--- config.mk ---
export PLATFORM = ihp-sg13g2
export DESIGN_NAME = fetch_queue
export DESIGN_NICKNAME = d
export VERILOG_FILES = /design/src/rtl/fetch_queue.sv
export SDC_FILE = /design/constraint.sdc
export NUM_CORES = 1
export LEC_CHECK = 0
export BUFFER_PORTS_ARGS = -buffer_cell sg13g2_buf_2
export CAP_MARGIN = 20
export CORE_MARGIN = 35
export CORE_UTILIZATION = 55
export CTS_BUF_LIST = sg13g2_buf_4 sg13g2_buf_8
export DETAILED_ROUTE_END_ITERATION = 7
export PLACE_DENSITY = 0.76
export SETUP_SLACK_MARGIN = 0.02
export SLEW_MARGIN = 20
export SYNTH_ARGS = -nofsm -noshare
export SYNTH_HDL_FRONTEND = slang
export SYNTH_SLANG_ARGS = --single-unit
--- constraint.sdc ---
create_clock -name clk -period 1.9 [get_ports clk]
set_input_delay 0.38 -clock clk [delete_from_list [all_inputs] [get_ports clk]]
set_output_delay 0.38 -clock clk [all_outputs]
set_load 0.02 [all_outputs]
--- src/rtl/fetch_queue.sv ---
// In-order (pc, instr) buffer between fetch and decode, with valid/ready handshakes
// on both sides and a synchronous flush for branch/jump redirects.
module fetch_queue #(
    parameter int DEPTH = 4,
    parameter int PTR_W = 2
) (
    input  logic             clk,
    input  logic             rst,
    input  logic             flush,
    input  logic             f_valid,
    input  logic [31:0]      f_pc,
    input  logic [31:0]      f_instr,
    output logic             f_ready,
    output logic             d_valid,
    output logic [31:0]      d_pc,
    output logic [31:0]      d_instr,
    output logic [31:0]      d_pc_plus_4,
    input  logic             d_ready,
    output logic [PTR_W:0]   count
);

    logic [31:0]      pc_mem    [DEPTH];
    logic [31:0]      instr_mem [DEPTH];
    logic [PTR_W-1:0] rd_ptr;
    logic [PTR_W-1:0] wr_ptr;
    logic             push;
    logic             pop;

    always_comb begin
        f_ready = (count < (PTR_W+1)'(DEPTH));
        d_valid = (count != '0);
        push    = f_valid & f_ready & ~flush;
        pop     = d_valid & d_ready & ~flush;
    end

    // Head fields read zero when the queue is empty, so stale storage never leaks out
    always_comb begin
        d_pc        = '0;
        d_instr     = '0;
        d_pc_plus_4 = '0;
        if (d_valid) begin
            d_pc        = pc_mem[rd_ptr];
            d_instr     = instr_mem[rd_ptr];
            d_pc_plus_4 = pc_mem[rd_ptr] + 32'd4;
        end
    end

    always_ff @(posedge clk or negedge rst) begin
        if (!rst) begin
            rd_ptr <= '0;
            wr_ptr <= '0;
            count  <= '0;
        end else if (flush) begin
            rd_ptr <= '0;
            wr_ptr <= '0;
            count  <= '0;
        end else begin
            if (push) wr_ptr <= wr_ptr + PTR_W'(1);
            if (pop)  rd_ptr <= rd_ptr + PTR_W'(1);
            case ({push, pop})
                2'b10:   count <= count + (PTR_W+1)'(1);
                2'b01:   count <= count - (PTR_W+1)'(1);
                default: count <= count;
            endcase
        end
    end

    always_ff @(posedge clk) begin
        if (push) begin
            pc_mem[wr_ptr]    <= f_pc;
            instr_mem[wr_ptr] <= f_instr;
        end
    end

endmodule

==> impl_metrics.csv, run 1 <==
group,metric,value,unit
run_status,result_of_the_run,"complete, but fails checks",
logic_synthesis,yosysWarnings,1,
global_route,grt_pass1_vias,8884,
sta,finalHoldViolCount,0,
critical_path,worstSetupEndpointType,"primary output",
power,p_clk_share,20.5,%
power,power.total,16000,uW
route,routed_via_density,5.59,
route,routed_wl,44700,um
clocking,tritoncts.num_buffers,42,
place,placement.cell_area,26600,um^2
clocking,tritoncts_clock_tree,"done",
sta,worst_slew_margin_rel,88.3,%
final_layout,layout.area.seq,12900,um^2
logic_synthesis,netlist_instances,882,
sta,final_critical_path_setup_slack,-0.320,ns
critical_path,worst-endpoint-arrival,1.84,ns
power,power.static_leakage,0.975,uW
critical_path,rr_endpoint,"pc_mem[1][2]",
final_layout,antenna_cells_inserted,0,
floorplanning,floorplan.rows,53,
route,dr_total_vias,8033,
clocking,cts.htree.levels,3,
route,detailedRoute.firstIterationViolations,320,
global_route,track_usage,7.58,%
place,io_buffer_count,169,
sta,fin_worst_skew,0.00637,ns
global_route,largest_net_degree_at_the_start_of_global_routing,9,
floorplanning,die_area,75000,um^2
critical_path,ff2ff_path_depth,7,
final_layout,final_net_count,1500,
floorplanning,fp.dieW,274,um
route,drt_drc_violations_left,0,
critical_path,critical_path_class,"reg2out",
clocking,clock-root-buffer,"buf_8",
critical_path,regToRegStartpoint,"count[2]",
power,cellInternalPower,13000,uW
logic_synthesis,ys_ff_latch,263,
sta,timing.final.crit_period,2.22,ns
sta,tns,-5.85,ns
clocking,clk_pin_slew_worst_paths,0.03,ns
route,antenna_violating_nets_post_route,0,
place,dp_hpwl,35300,um
final_layout,area_growth,24.6,%
job,drv_cap,0,
final_layout,drive_gt1_share,20.6,%
final_layout,finish.instance_area,28500,um^2
critical_path,startpoint,"rd_ptr[0]",
clocking,worst_skew_pair.late_latency,0.29,ns
power,max-vdd-ir-drop,5.89,mV
logic_synthesis,avgSynthCellArea,25.9,um^2
floorplanning,ios,170,
clocking,cts.sink_count,263,
power,power.combinational.fraction,16.3,%
floorplanning,die_h,274,um
sta,setup_violations,25,
critical_path,critical_path.max_fanout,5,
logic_synthesis,netlist_area_before_placement,22900,um^2
critical_path,crit_required,1.52,ns
clocking,hold_buffers,0,
final_layout,area_used_by_multi_input_combinational_logic,9330,um^2
sta,number_of_max_fanout_violations_in_the_final_report,0,
critical_path,cp-endpoint,"d_pc_plus_4[29]",
critical_path,critPathLaunchType,"flip-flop",
run_status,failed_checks,"setup timing",
floorplanning,tapCellCount,0,
min_path,worst_hold_path.num_cells,2,
place,dp_slack,-0.131,ns
route,routed_wire_length_per_instance,31.1,um
floorplanning,core_area,40800,um^2
logic_synthesis,synth-seq-area-share,56.3,%
global_route,antenna_found_initial,0,
place,routabilityCongestion,0.546,
power,power.sequential.fraction,63.2,%
sta,timing_worst_slew_pin_value,0.292,ns
final_layout,num-fill-cells,1747,
critical_path,ff2ff_setup_slack,0.40,ns
power,total_switching_power,2980,uW
sta,final_min_period_over_clock_period,117,%
clocking,ctsLongestPathBuffers,3,
global_route,wire_length_of_the_first_global_routing_pass,66400,um
min_path,holdCritStartpoint,"f_instr[6]",
sta,max_clock_freq,0.451,GHz
power,switching_fraction_of_total_power,18.7,%
power,pwrdens,560,nW/um^2
global_route,globalRoute.totalOverflow,0,
route,detailedRoute.firstPassIterationCount,4,
sta,grt_setup_unrepaired,"true",
sta,final-max-slew-violation-count,0,
floorplanning,initial_utilization,56.1,%
sta,worst_hold_slack,0.310,ns
logic_synthesis,synthDistinctLibCells,30,
min_path,timing.hold.worst.class,"in2reg",
[cell usage after synthesis]
cell,n,area (um^2)
nor2_1,41,298
and3_1,3,38.1
nand2b_1,4,36.3
buf_16,2,90.7
and2_1,62,562
mux4_1,64,2440
xnor2_1,8,116
nand4_1,9,98.0
nor4_2,1,21.8
a21oi_1,11,99.8
nor2b_1,3,27.2
buf_2,22,200
nand3_1,7,63.5
nand2_1,18,131
buf_1,38,276
nor4_1,3,32.7
buf_8,2,47.2
o21ai_1,7,63.5
or3_1,2,25.4
dfrbpq_1,263,12900
tiehi,1,7.26
nor3_1,11,99.8
inv_1,10,54.4
buf_4,6,87.1
a22oi_1,2,21.7
or2_1,1,9.07
xor2_1,9,131
mux2_1,266,4830
and4_1,4,58.1
nand3b_1,2,25.4
[state kept, by name, indices dropped and copies added, names as in the netlist]
name,flops
count,3
instr_mem,128
pc_mem,128
rd_ptr,2
wr_ptr,2
[cell usage in the layout, fill, tap and decap left out, drive strengths merged]
master	synthesis	routed
and3	3	3
dfrbpq	263	263
nor4	4	4
and2	62	62
tiehi	1	256
nand3b	2	2
nor2b	3	3
mux4	64	64
inv	10	11
nand2b	4	4
xor2	9	9
or2	1	1
nand4	9	9
nand3	7	7
nor3	11	11
a21oi	11	11
o21ai	7	7
xnor2	8	8
nor2	41	41
a22oi	2	2
buf	70	369
mux2	266	266
or3	2	2
nand2	18	18
and4	4	4
[power groups by stage]
stage	registers (uW)	clock network (uW)	logic (uW)
2_1_floorplan	9920	0	1860
3_3_place_gp	10100	0	2430
3_5_place_dp	10200	0	2480
4_1_cts	10100	3320	2550
5_1_grt	10200	3530	2810
6_report	10100	3280	2600
[area by class of cell]
class | instances | share of cell area, %
Inverter | 10 | 0.197
Clock buffer | 49 | 4.06
Timing Repair Buffer | 320 | 11.2
Tie cell | 256 | 6.52
Clock inverter | 1 | 0.0191
Multi-Input combinational cell | 538 | 32.8
Sequential cell | 263 | 45.2
[per-layer routing]
layer | GRT usage (%) | routed length, um | up-vias
Metal3 | 12.3 | 20100 | 59
Metal2 | 18.6 | 24100 | 3661
Metal4 | 0.0672 | 551 | 0
Metal5 | 0 | 0 | -
Metal1 | - | - | 4313
[how the worst min path moves through the flow]
stage | to | slack (ns)
floorplan | instr_mem[1][26] | 0.30
global placement | instr_mem[1][13] | 0.31
detailed placement | pc_mem[1][11] | 0.31
CTS | instr_mem[3][6] | 0.28
global route | instr_mem[0][6] | 0.28
finish | instr_mem[3][6] | 0.31
[through the flow]
stage	instances	util, %
6_report	1437	69.9
5_1_grt	1437	69.9
4_1_cts	1429	69.2
3_5_place_dp	1368	65.4
3_3_place_gp	1368	65.4
2_1_floorplan	1137	-
[cells by family after synthesis]
family	count (synthesis)	share of synthesized area, %
mux	330	31.8
simple gates	171	6.67
xor+xnor	17	1.08
compound gates	20	0.809
buf+inv	80	3.30
flops	263	56.3
other cells	1	0.0317
[what timing repair did]
item	in CTS	in global routing
pin swaps	10	15
endpoints found under the setup margin	64	74
cloned	0	0
setup buffers	12	10
endpoints found under the hold margin	0	0
resized for setup	56	30
[critical path: stages, from the launching register on]
cell	delay [ns]
dfrbpq_2	0.23
buf_8	0.10
mux4_1	0.22
and4_2	0.25
nand4_1	0.15
buf_4	0.12
buf_2	0.09
nor3_2	0.10
mux2_1	0.20
buf_8	0.09
(Power assumes the default switching activity.)
==> inputs of run 2 (changes only) <==
--- a/config.mk
+++ b/config.mk
@@ -8,10 +8,10 @@
 export BUFFER_PORTS_ARGS = -buffer_cell sg13g2_buf_2
 export CAP_MARGIN = 20
 export CORE_MARGIN = 35
-export CORE_UTILIZATION = 55
+export CORE_UTILIZATION = 59
 export CTS_BUF_LIST = sg13g2_buf_4 sg13g2_buf_8
 export DETAILED_ROUTE_END_ITERATION = 7
-export PLACE_DENSITY = 0.76
+export PLACE_DENSITY = 0.81
 export SETUP_SLACK_MARGIN = 0.02
 export SLEW_MARGIN = 20
 export SYNTH_ARGS = -nofsm -noshare
==> impl_metrics.csv, run 2 (synthesis results as in run 1) <==
group,metric,value,unit
clocking,worst_skew_pair.late_latency,0.28,ns
sta,grt_setup_unrepaired,"true",
route,metal3RoutedLength,19700,um
job,drv_cap,0,
place,placement.cell_area,26700,um^2
clocking,hold_buffers,0,
place,routabilityCongestion,0.551,
critical_path,worst_path_most_repeated_cell,"buf_8",
sta,fin_worst_skew,0.00594,ns
final_layout,post_layout_nonfiller_instances,1448,
route,detailedRoute.firstPassIterationCount,4,
sta,final_critical_path_setup_slack,-0.336,ns
sta,timing_worst_slew_pin_value,0.375,ns
route,routed_wl,45100,um
power,cellInternalPower,13000,uW
floorplanning,fp.dieW,267,um
sta,number_of_max_fanout_violations_in_the_final_report,0,
power,power.sequential.fraction,62.9,%
route,highest-signal-layer,"Metal5",
sta,finalHoldViolCount,0,
final_layout,finish.instance_area,28800,um^2
place,io_buffer_count,169,
route,metal4_wirelength,904,um
critical_path,worst-endpoint-arrival,1.86,ns
power,power.combinational.fraction,16.7,%
min_path,holdCritStartpoint,"f_pc[27]",
critical_path,critical_path.max_fanout,7,
route,routed_wire_length_per_instance,31.1,um
critical_path,critical_path_class,"reg2out",
floorplanning,ios,170,
global_route,grt_pass1_vias,8893,
floorplanning,tapCellCount,0,
global_route,globalRoute.totalOverflow,0,
global_route,track_usage,7.96,%
route,drt_drc_violations_left,0,
clocking,tritoncts_clock_tree,"done",
floorplanning,die_h,267,um
sta,max_clock_freq,0.447,GHz
sta,final-max-slew-violation-count,0,
power,power.static_leakage,0.804,uW
clocking,cts.htree.levels,3,
sta,timing.final.crit_period,2.24,ns
place,dp_hpwl,34900,um
final_layout,area_growth,25.8,%
power,total_switching_power,2990,uW
critical_path,critPathLaunchType,"flip-flop",
min_path,timing.hold.worst.class,"in2reg",
route,metal2_length,24500,um
route,antenna_violating_nets_post_route,0,
floorplanning,core_area,37900,um^2
global_route,largest_net_degree_at_the_start_of_global_routing,9,
place,place.detailed.instances,1368,
route,dr_total_vias,8174,
power,pwrdens,557,nW/um^2
floorplanning,initial_utilization,60.3,%
clocking,ctsLongestPathBuffers,3,
route,detailedRoute.firstIterationViolations,362,
critical_path,startpoint,"rd_ptr[0]",
critical_path,crit_required,1.52,ns
min_path,hold_end,"pc_mem[2][27]",
critical_path,cpMaxStageDelayCell,"dfrbpq_2",
floorplanning,floorplan.rows,51,
sta,worst_slew_margin_rel,85.0,%
final_layout,mostFrequentLayoutCell,"mux2_1",
critical_path,ff2ff_path_depth,5,
critical_path,timing.critical_path.max_delay_family,"buffers and inverters",
clocking,tritoncts.num_buffers,42,
sta,final_min_period_over_clock_period,118,%
critical_path,worstSetupEndpointType,"primary output",
floorplanning,die_area,71200,um^2
final_layout,layout_common_cells,"mux2_1, dfrbpq_1, tiehi, buf_2, buf_1",
critical_path,cp_slowest_stage_delay,0.23,ns
power,switching_fraction_of_total_power,18.6,%
critical_path,cp_cell_sequence,"buf_16, mux4_1, and4_1, buf_8, buf_8, nand4_1, buf_1, nor3_2, mux2_1, buf_8",
critical_path,rr_endpoint,"pc_mem[0][30]",
clocking,cts.sink_count,263,
run_status,result_of_the_run,"complete, but fails checks",
sta,tns,-6.39,ns
clocking,clock-root-buffer,"buf_8",
global_route,wire_length_of_the_first_global_routing_pass,66700,um
power,p_clk_share,20.4,%
route,routed_via_density,5.65,
final_layout,final_net_count,1511,
sta,worst_hold_slack,0.310,ns
critical_path,regToRegStartpoint,"count[2]",
critical_path,cp.buffers_inverters,5,
final_layout,drive_gt1_share,20.2,%
sta,setup_violations,27,
critical_path,cell_depth_of_the_worst_setup_path,10,
clocking,clk_pin_slew_worst_paths,0.03,ns
final_layout,final_core_utilization,75.8,%
final_layout,antenna_cells_inserted,0,
global_route,antenna_found_initial,0,
final_layout,largest_registers,"instr_mem: 128 flops, pc_mem: 128 flops, count: 3 flops",
final_layout,num-fill-cells,1422,
critical_path,ff2ff_setup_slack,0.41,ns
power,max-vdd-ir-drop,11.8,mV
min_path,worst_hold_path.num_cells,2,
run_status,failed_checks,"setup timing",
## run 2: worst register-to-register path: stages (launching register included)
cell and delay (ns):
dfrbpq_1 0.19, nand2b_1 0.11, nor4_1 0.31, buf_2 0.25, buf_1 0.29, mux2_1 0.23
## run 2: worst max-delay path by stage
stage	to
3_5_place_dp	d_pc_plus_4[29]
5_1_grt	d_pc_plus_4[17]
3_3_place_gp	d_pc_plus_4[31]
2_1_floorplan	d_pc_plus_4[31]
4_1_cts	d_pc_plus_4[29]
6_report	d_pc_plus_4[17]
## run 2: through the flow
stage | setup WS (ns) | power (uW)
after global placement | -0.0279 | 12600
final | -0.336 | 16000
after global routing | -0.466 | 16600
after CTS | -0.334 | 16000
after detailed placement | -0.112 | 12600
after floorplan | 0.0969 | 11800
## run 2: what timing repair did
action | 4_1_cts | 5_1_grt
setup endpoints to repair | 57 | 79
pin swaps | 24 | 12
endpoints found under the hold margin | 0 | 0
cloned | 0 | 0
setup buffers | 14 | 20
resized for setup | 52 | 37
## run 2: power groups by stage
stage / Sequential (uW) / Clock, uW / Combinational [uW]
after floorplan: 9920 / 0 / 1860
after CTS: 10100 / 3300 / 2580
after global routing: 10200 / 3490 / 2890
after detailed placement: 10200 / 0 / 2490
final: 10100 / 3270 / 2670
after global placement: 10100 / 0 / 2440
## run 2: area by class of cell
type                       count  area, um^2  share of cell area, %
clock buffer                  49        1160                   4.02
timing repair buffer         331        3470                   12.1
inverter                      10        56.2                  0.196
sequential                   263       12900                   44.8
clock inverter                 1        5.44                 0.0189
tie                          256        1860                   6.46
multi-input combinational    538        9330                   32.4
## run 2: layer usage
metal	global-route usage [%]	vias up
Metal1	-	4337
Metal2	19.6	3735
Metal3	12.9	100
Metal4	0.0530	2
Metal5	0	-
==> inputs of run 3 (changes only) <==
--- a/config.mk
+++ b/config.mk
@@ -6,12 +6,11 @@
 export NUM_CORES = 1
 export LEC_CHECK = 0
 export BUFFER_PORTS_ARGS = -buffer_cell sg13g2_buf_2
-export CAP_MARGIN = 20
 export CORE_MARGIN = 35
 export CORE_UTILIZATION = 59
 export CTS_BUF_LIST = sg13g2_buf_4 sg13g2_buf_8
 export DETAILED_ROUTE_END_ITERATION = 7
-export PLACE_DENSITY = 0.81
+export PLACE_DENSITY = 0.82
 export SETUP_SLACK_MARGIN = 0.02
 export SLEW_MARGIN = 20
 export SYNTH_ARGS = -nofsm -noshare
==> impl_metrics.csv, run 3 (synthesis results as in run 1) <==
group,metric,value,unit
run_status,result_of_the_run,"complete, but fails checks",
run_status,failed_checks,"setup timing",
min_path,hold_end,"rd_ptr[1]",
power,power.static_leakage,0.802,uW
power,switching_fraction_of_total_power,18.9,%
final_layout,num-fill-cells,1437,
final_layout,drive_gt1_share,20.7,%
critical_path,worstSetupEndpointType,"primary output",
critical_path,worst-endpoint-arrival,1.91,ns
global_route,antenna_found_initial,0,
critical_path,cp_cell_sequence,"buf_16, mux4_1, and4_1, buf_8, nand4_1, buf_4, buf_1, buf_8, or3_1, a21oi_2, buf_8",
final_layout,final_net_count,1516,
floorplanning,die_h,267,um
final_layout,antenna_cells_inserted,0,
power,pwrdens,557,nW/um^2
route,antenna_violating_nets_post_route,0,
sta,setup_violations,43,
sta,worst_hold_slack,0.255,ns
global_route,metal4_usage,0.159,%
global_route,top_usage_layer,"Metal2",
global_route,globalRoute.totalOverflow,0,
min_path,worst_hold_path.num_cells,2,
floorplanning,ios,170,
global_route,largest_net_degree_at_the_start_of_global_routing,9,
critical_path,ff2ff_setup_slack,0.30,ns
clocking,cts.htree.levels,3,
floorplanning,initial_utilization,60.3,%
global_route,grt.metal2_usage,19.4,%
sta,fin_worst_skew,0.0106,ns
global_route,track_usage,8.00,%
sta,final_critical_path_setup_slack,-0.390,ns
place,dp_slack,-0.0981,ns
route,detailedRoute.firstPassIterationCount,4,
final_layout,mostFrequentLayoutCell,"mux2_1",
route,drt_drc_violations_left,0,
critical_path,critical_path_class,"reg2out",
final_layout,largest_registers,"instr_mem: 128 flops, pc_mem: 128 flops, count: 3 flops",
final_layout,finish.instance_area,28900,um^2
power,p_clk_share,20.5,%
min_path,timing.hold.worst.class,"in2reg",
final_layout,layout.area.seq,12900,um^2
clocking,ctsLongestPathBuffers,3,
critical_path,worst_path_most_repeated_cell,"buf_8",
route,routed_wire_length_per_instance,31.4,um
route,routed_wl,45600,um
floorplanning,fp.dieW,267,um
floorplanning,tapCellCount,0,
power,cellInternalPower,13000,uW
sta,finalHoldViolCount,0,
critical_path,crit_required,1.52,ns
critical_path,cp_slowest_stage_delay,0.22,ns
route,dr_total_vias,8323,
sta,worst_slew_margin_rel,84.0,%
floorplanning,core_area,37900,um^2
sta,timing.final.crit_period,2.29,ns
sta,final_min_period_over_clock_period,121,%
global_route,grt_pass1_vias,9027,
place,io_buffer_count,169,
floorplanning,floorplan.rows,51,
sta,max_clock_freq,0.437,GHz
route,routed_via_density,5.73,
clocking,tritoncts_clock_tree,"done",
critical_path,cpMaxStageDelayCell,"dfrbpq_2",
floorplanning,die_area,71200,um^2
critical_path,ff2ff_path_depth,8,
clocking,clock-root-buffer,"buf_8",
critical_path,critPathLaunchType,"flip-flop",
place,routabilityCongestion,0.555,
critical_path,rr_endpoint,"instr_mem[1][14]",
route,detailedRoute.firstIterationViolations,479,
final_layout,layout_common_cells,"mux2_1, dfrbpq_1, tiehi, buf_2, buf_1",
clocking,tritoncts.num_buffers,42,
power,total_switching_power,3030,uW
place,dp_hpwl,35200,um
final_layout,area_used_by_multi_input_combinational_logic,9320,um^2
power,max-vdd-ir-drop,5.68,mV
clocking,clk_pin_slew_worst_paths,0.03,ns
power,power.combinational.fraction,16.7,%
sta,grt_setup_unrepaired,"true",
sta,final-max-slew-violation-count,0,
min_path,holdCritStartpoint,"flush",
place,placement.cell_area,26800,um^2
critical_path,critical_path.max_fanout,8,
global_route,globalRoutemetal3Util,13.1,%
critical_path,regToRegStartpoint,"count[2]",
final_layout,area_growth,26.2,%
clocking,cts.sink_count,263,
sta,timing_worst_slew_pin_value,0.400,ns
sta,number_of_max_fanout_violations_in_the_final_report,0,
clocking,hold_buffers,0,
global_route,wire_length_of_the_first_global_routing_pass,66800,um
power,power.sequential.fraction,62.7,%
clocking,worst_skew_pair.late_latency,0.29,ns
job,drv_cap,0,
[run 3: cell types whose count changed in the layout (fill, tap and decap cells not counted), moves of 2 or more]
| cell | change |
|---|---|
| buf_2 | +6 |
| buf_8 | -4 |
| buf_16 | +2 |
| buf_1 | -6 |
| buf_4 | +7 |
[run 3: worst max path at each step]
| stage | from | to | slack [ns] | depth (start not counted) |
|---|---|---|---|---|
| 2_1_floorplan | rd_ptr[0] | d_pc_plus_4[31] | 0.1 | 9 |
| 3_3_place_gp | rd_ptr[0] | d_pc_plus_4[31] | -0.06 | 10 |
| 3_5_place_dp | rd_ptr[0] | d_pc_plus_4[31] | -0.1 | 10 |
| 4_1_cts | rd_ptr[0] | d_pc_plus_4[29] | -0.32 | 10 |
| 5_1_grt | rd_ptr[0] | d_pc_plus_4[24] | -0.52 | 11 |
| 6_report | rd_ptr[0] | d_pc_plus_4[24] | -0.39 | 11 |
[run 3: power by group through the flow]
| stage | combinational [uW] | sequential (uW) | clock (uW) |
|---|---|---|---|
| after global routing | 2900 | 10200 | 3520 |
| final | 2690 | 10100 | 3300 |
| after CTS | 2600 | 10100 | 3320 |
| after floorplan | 1860 | 9920 | 0 |
| after detailed placement | 2510 | 10200 | 0 |
| after global placement | 2460 | 10100 | 0 |
[run 3: area by class of cell]
| type | count | area share [%] |
|---|---|---|
| clock buffers | 49 | 4.01 |
| clock inverters | 1 | 0.0189 |
| flip-flops and latches | 263 | 44.7 |
| repair buffers | 336 | 12.4 |
| tie cells | 256 | 6.44 |
| inverters | 10 | 0.195 |
| multi-input cells | 538 | 32.3 |
[run 3: routing by layer]
metal   routed length [um]  part of all wire (%)  vias to the layer above
Metal1                   -                     -                     4350
Metal2               24400                    53                     3832
Metal3               20200                    44                      141
Metal4                1020                   2.2                        0
Metal5                   0                     0                        -
[run 3: timing repair]
action / in CTS / in global routing
setup buffers: 17 / 16
pin swaps: 21 / 13
setup endpoints to repair: 67 / 68
resized for setup: 43 / 43
[run 3: critical path, delay by kind of cell, from the launching register on]
| kind | cells | cell delay, ns |
|---|---|---|
| DFF | 1 | 0.22 |
| and+or+nand+nor | 3 | 0.49 |
| buffers and inverters | 6 | 0.59 |
| AOI/OAI and AO/OA | 1 | 0.10 |
| muxes | 1 | 0.22 |
[run 3: stage by stage]
step | instances | TNS [ns] | power, uW | util (%)
floorplan | 1137 | 0 | 11800 | -
finish | 1453 | -9.04 | 16100 | 76.1
CTS | 1441 | -8.63 | 16000 | 74.8
global route | 1453 | -14.09 | 16600 | 76.1
detailed placement | 1377 | -0.741 | 12700 | 70.7
global placement | 1377 | -0.374 | 12600 | 70.7
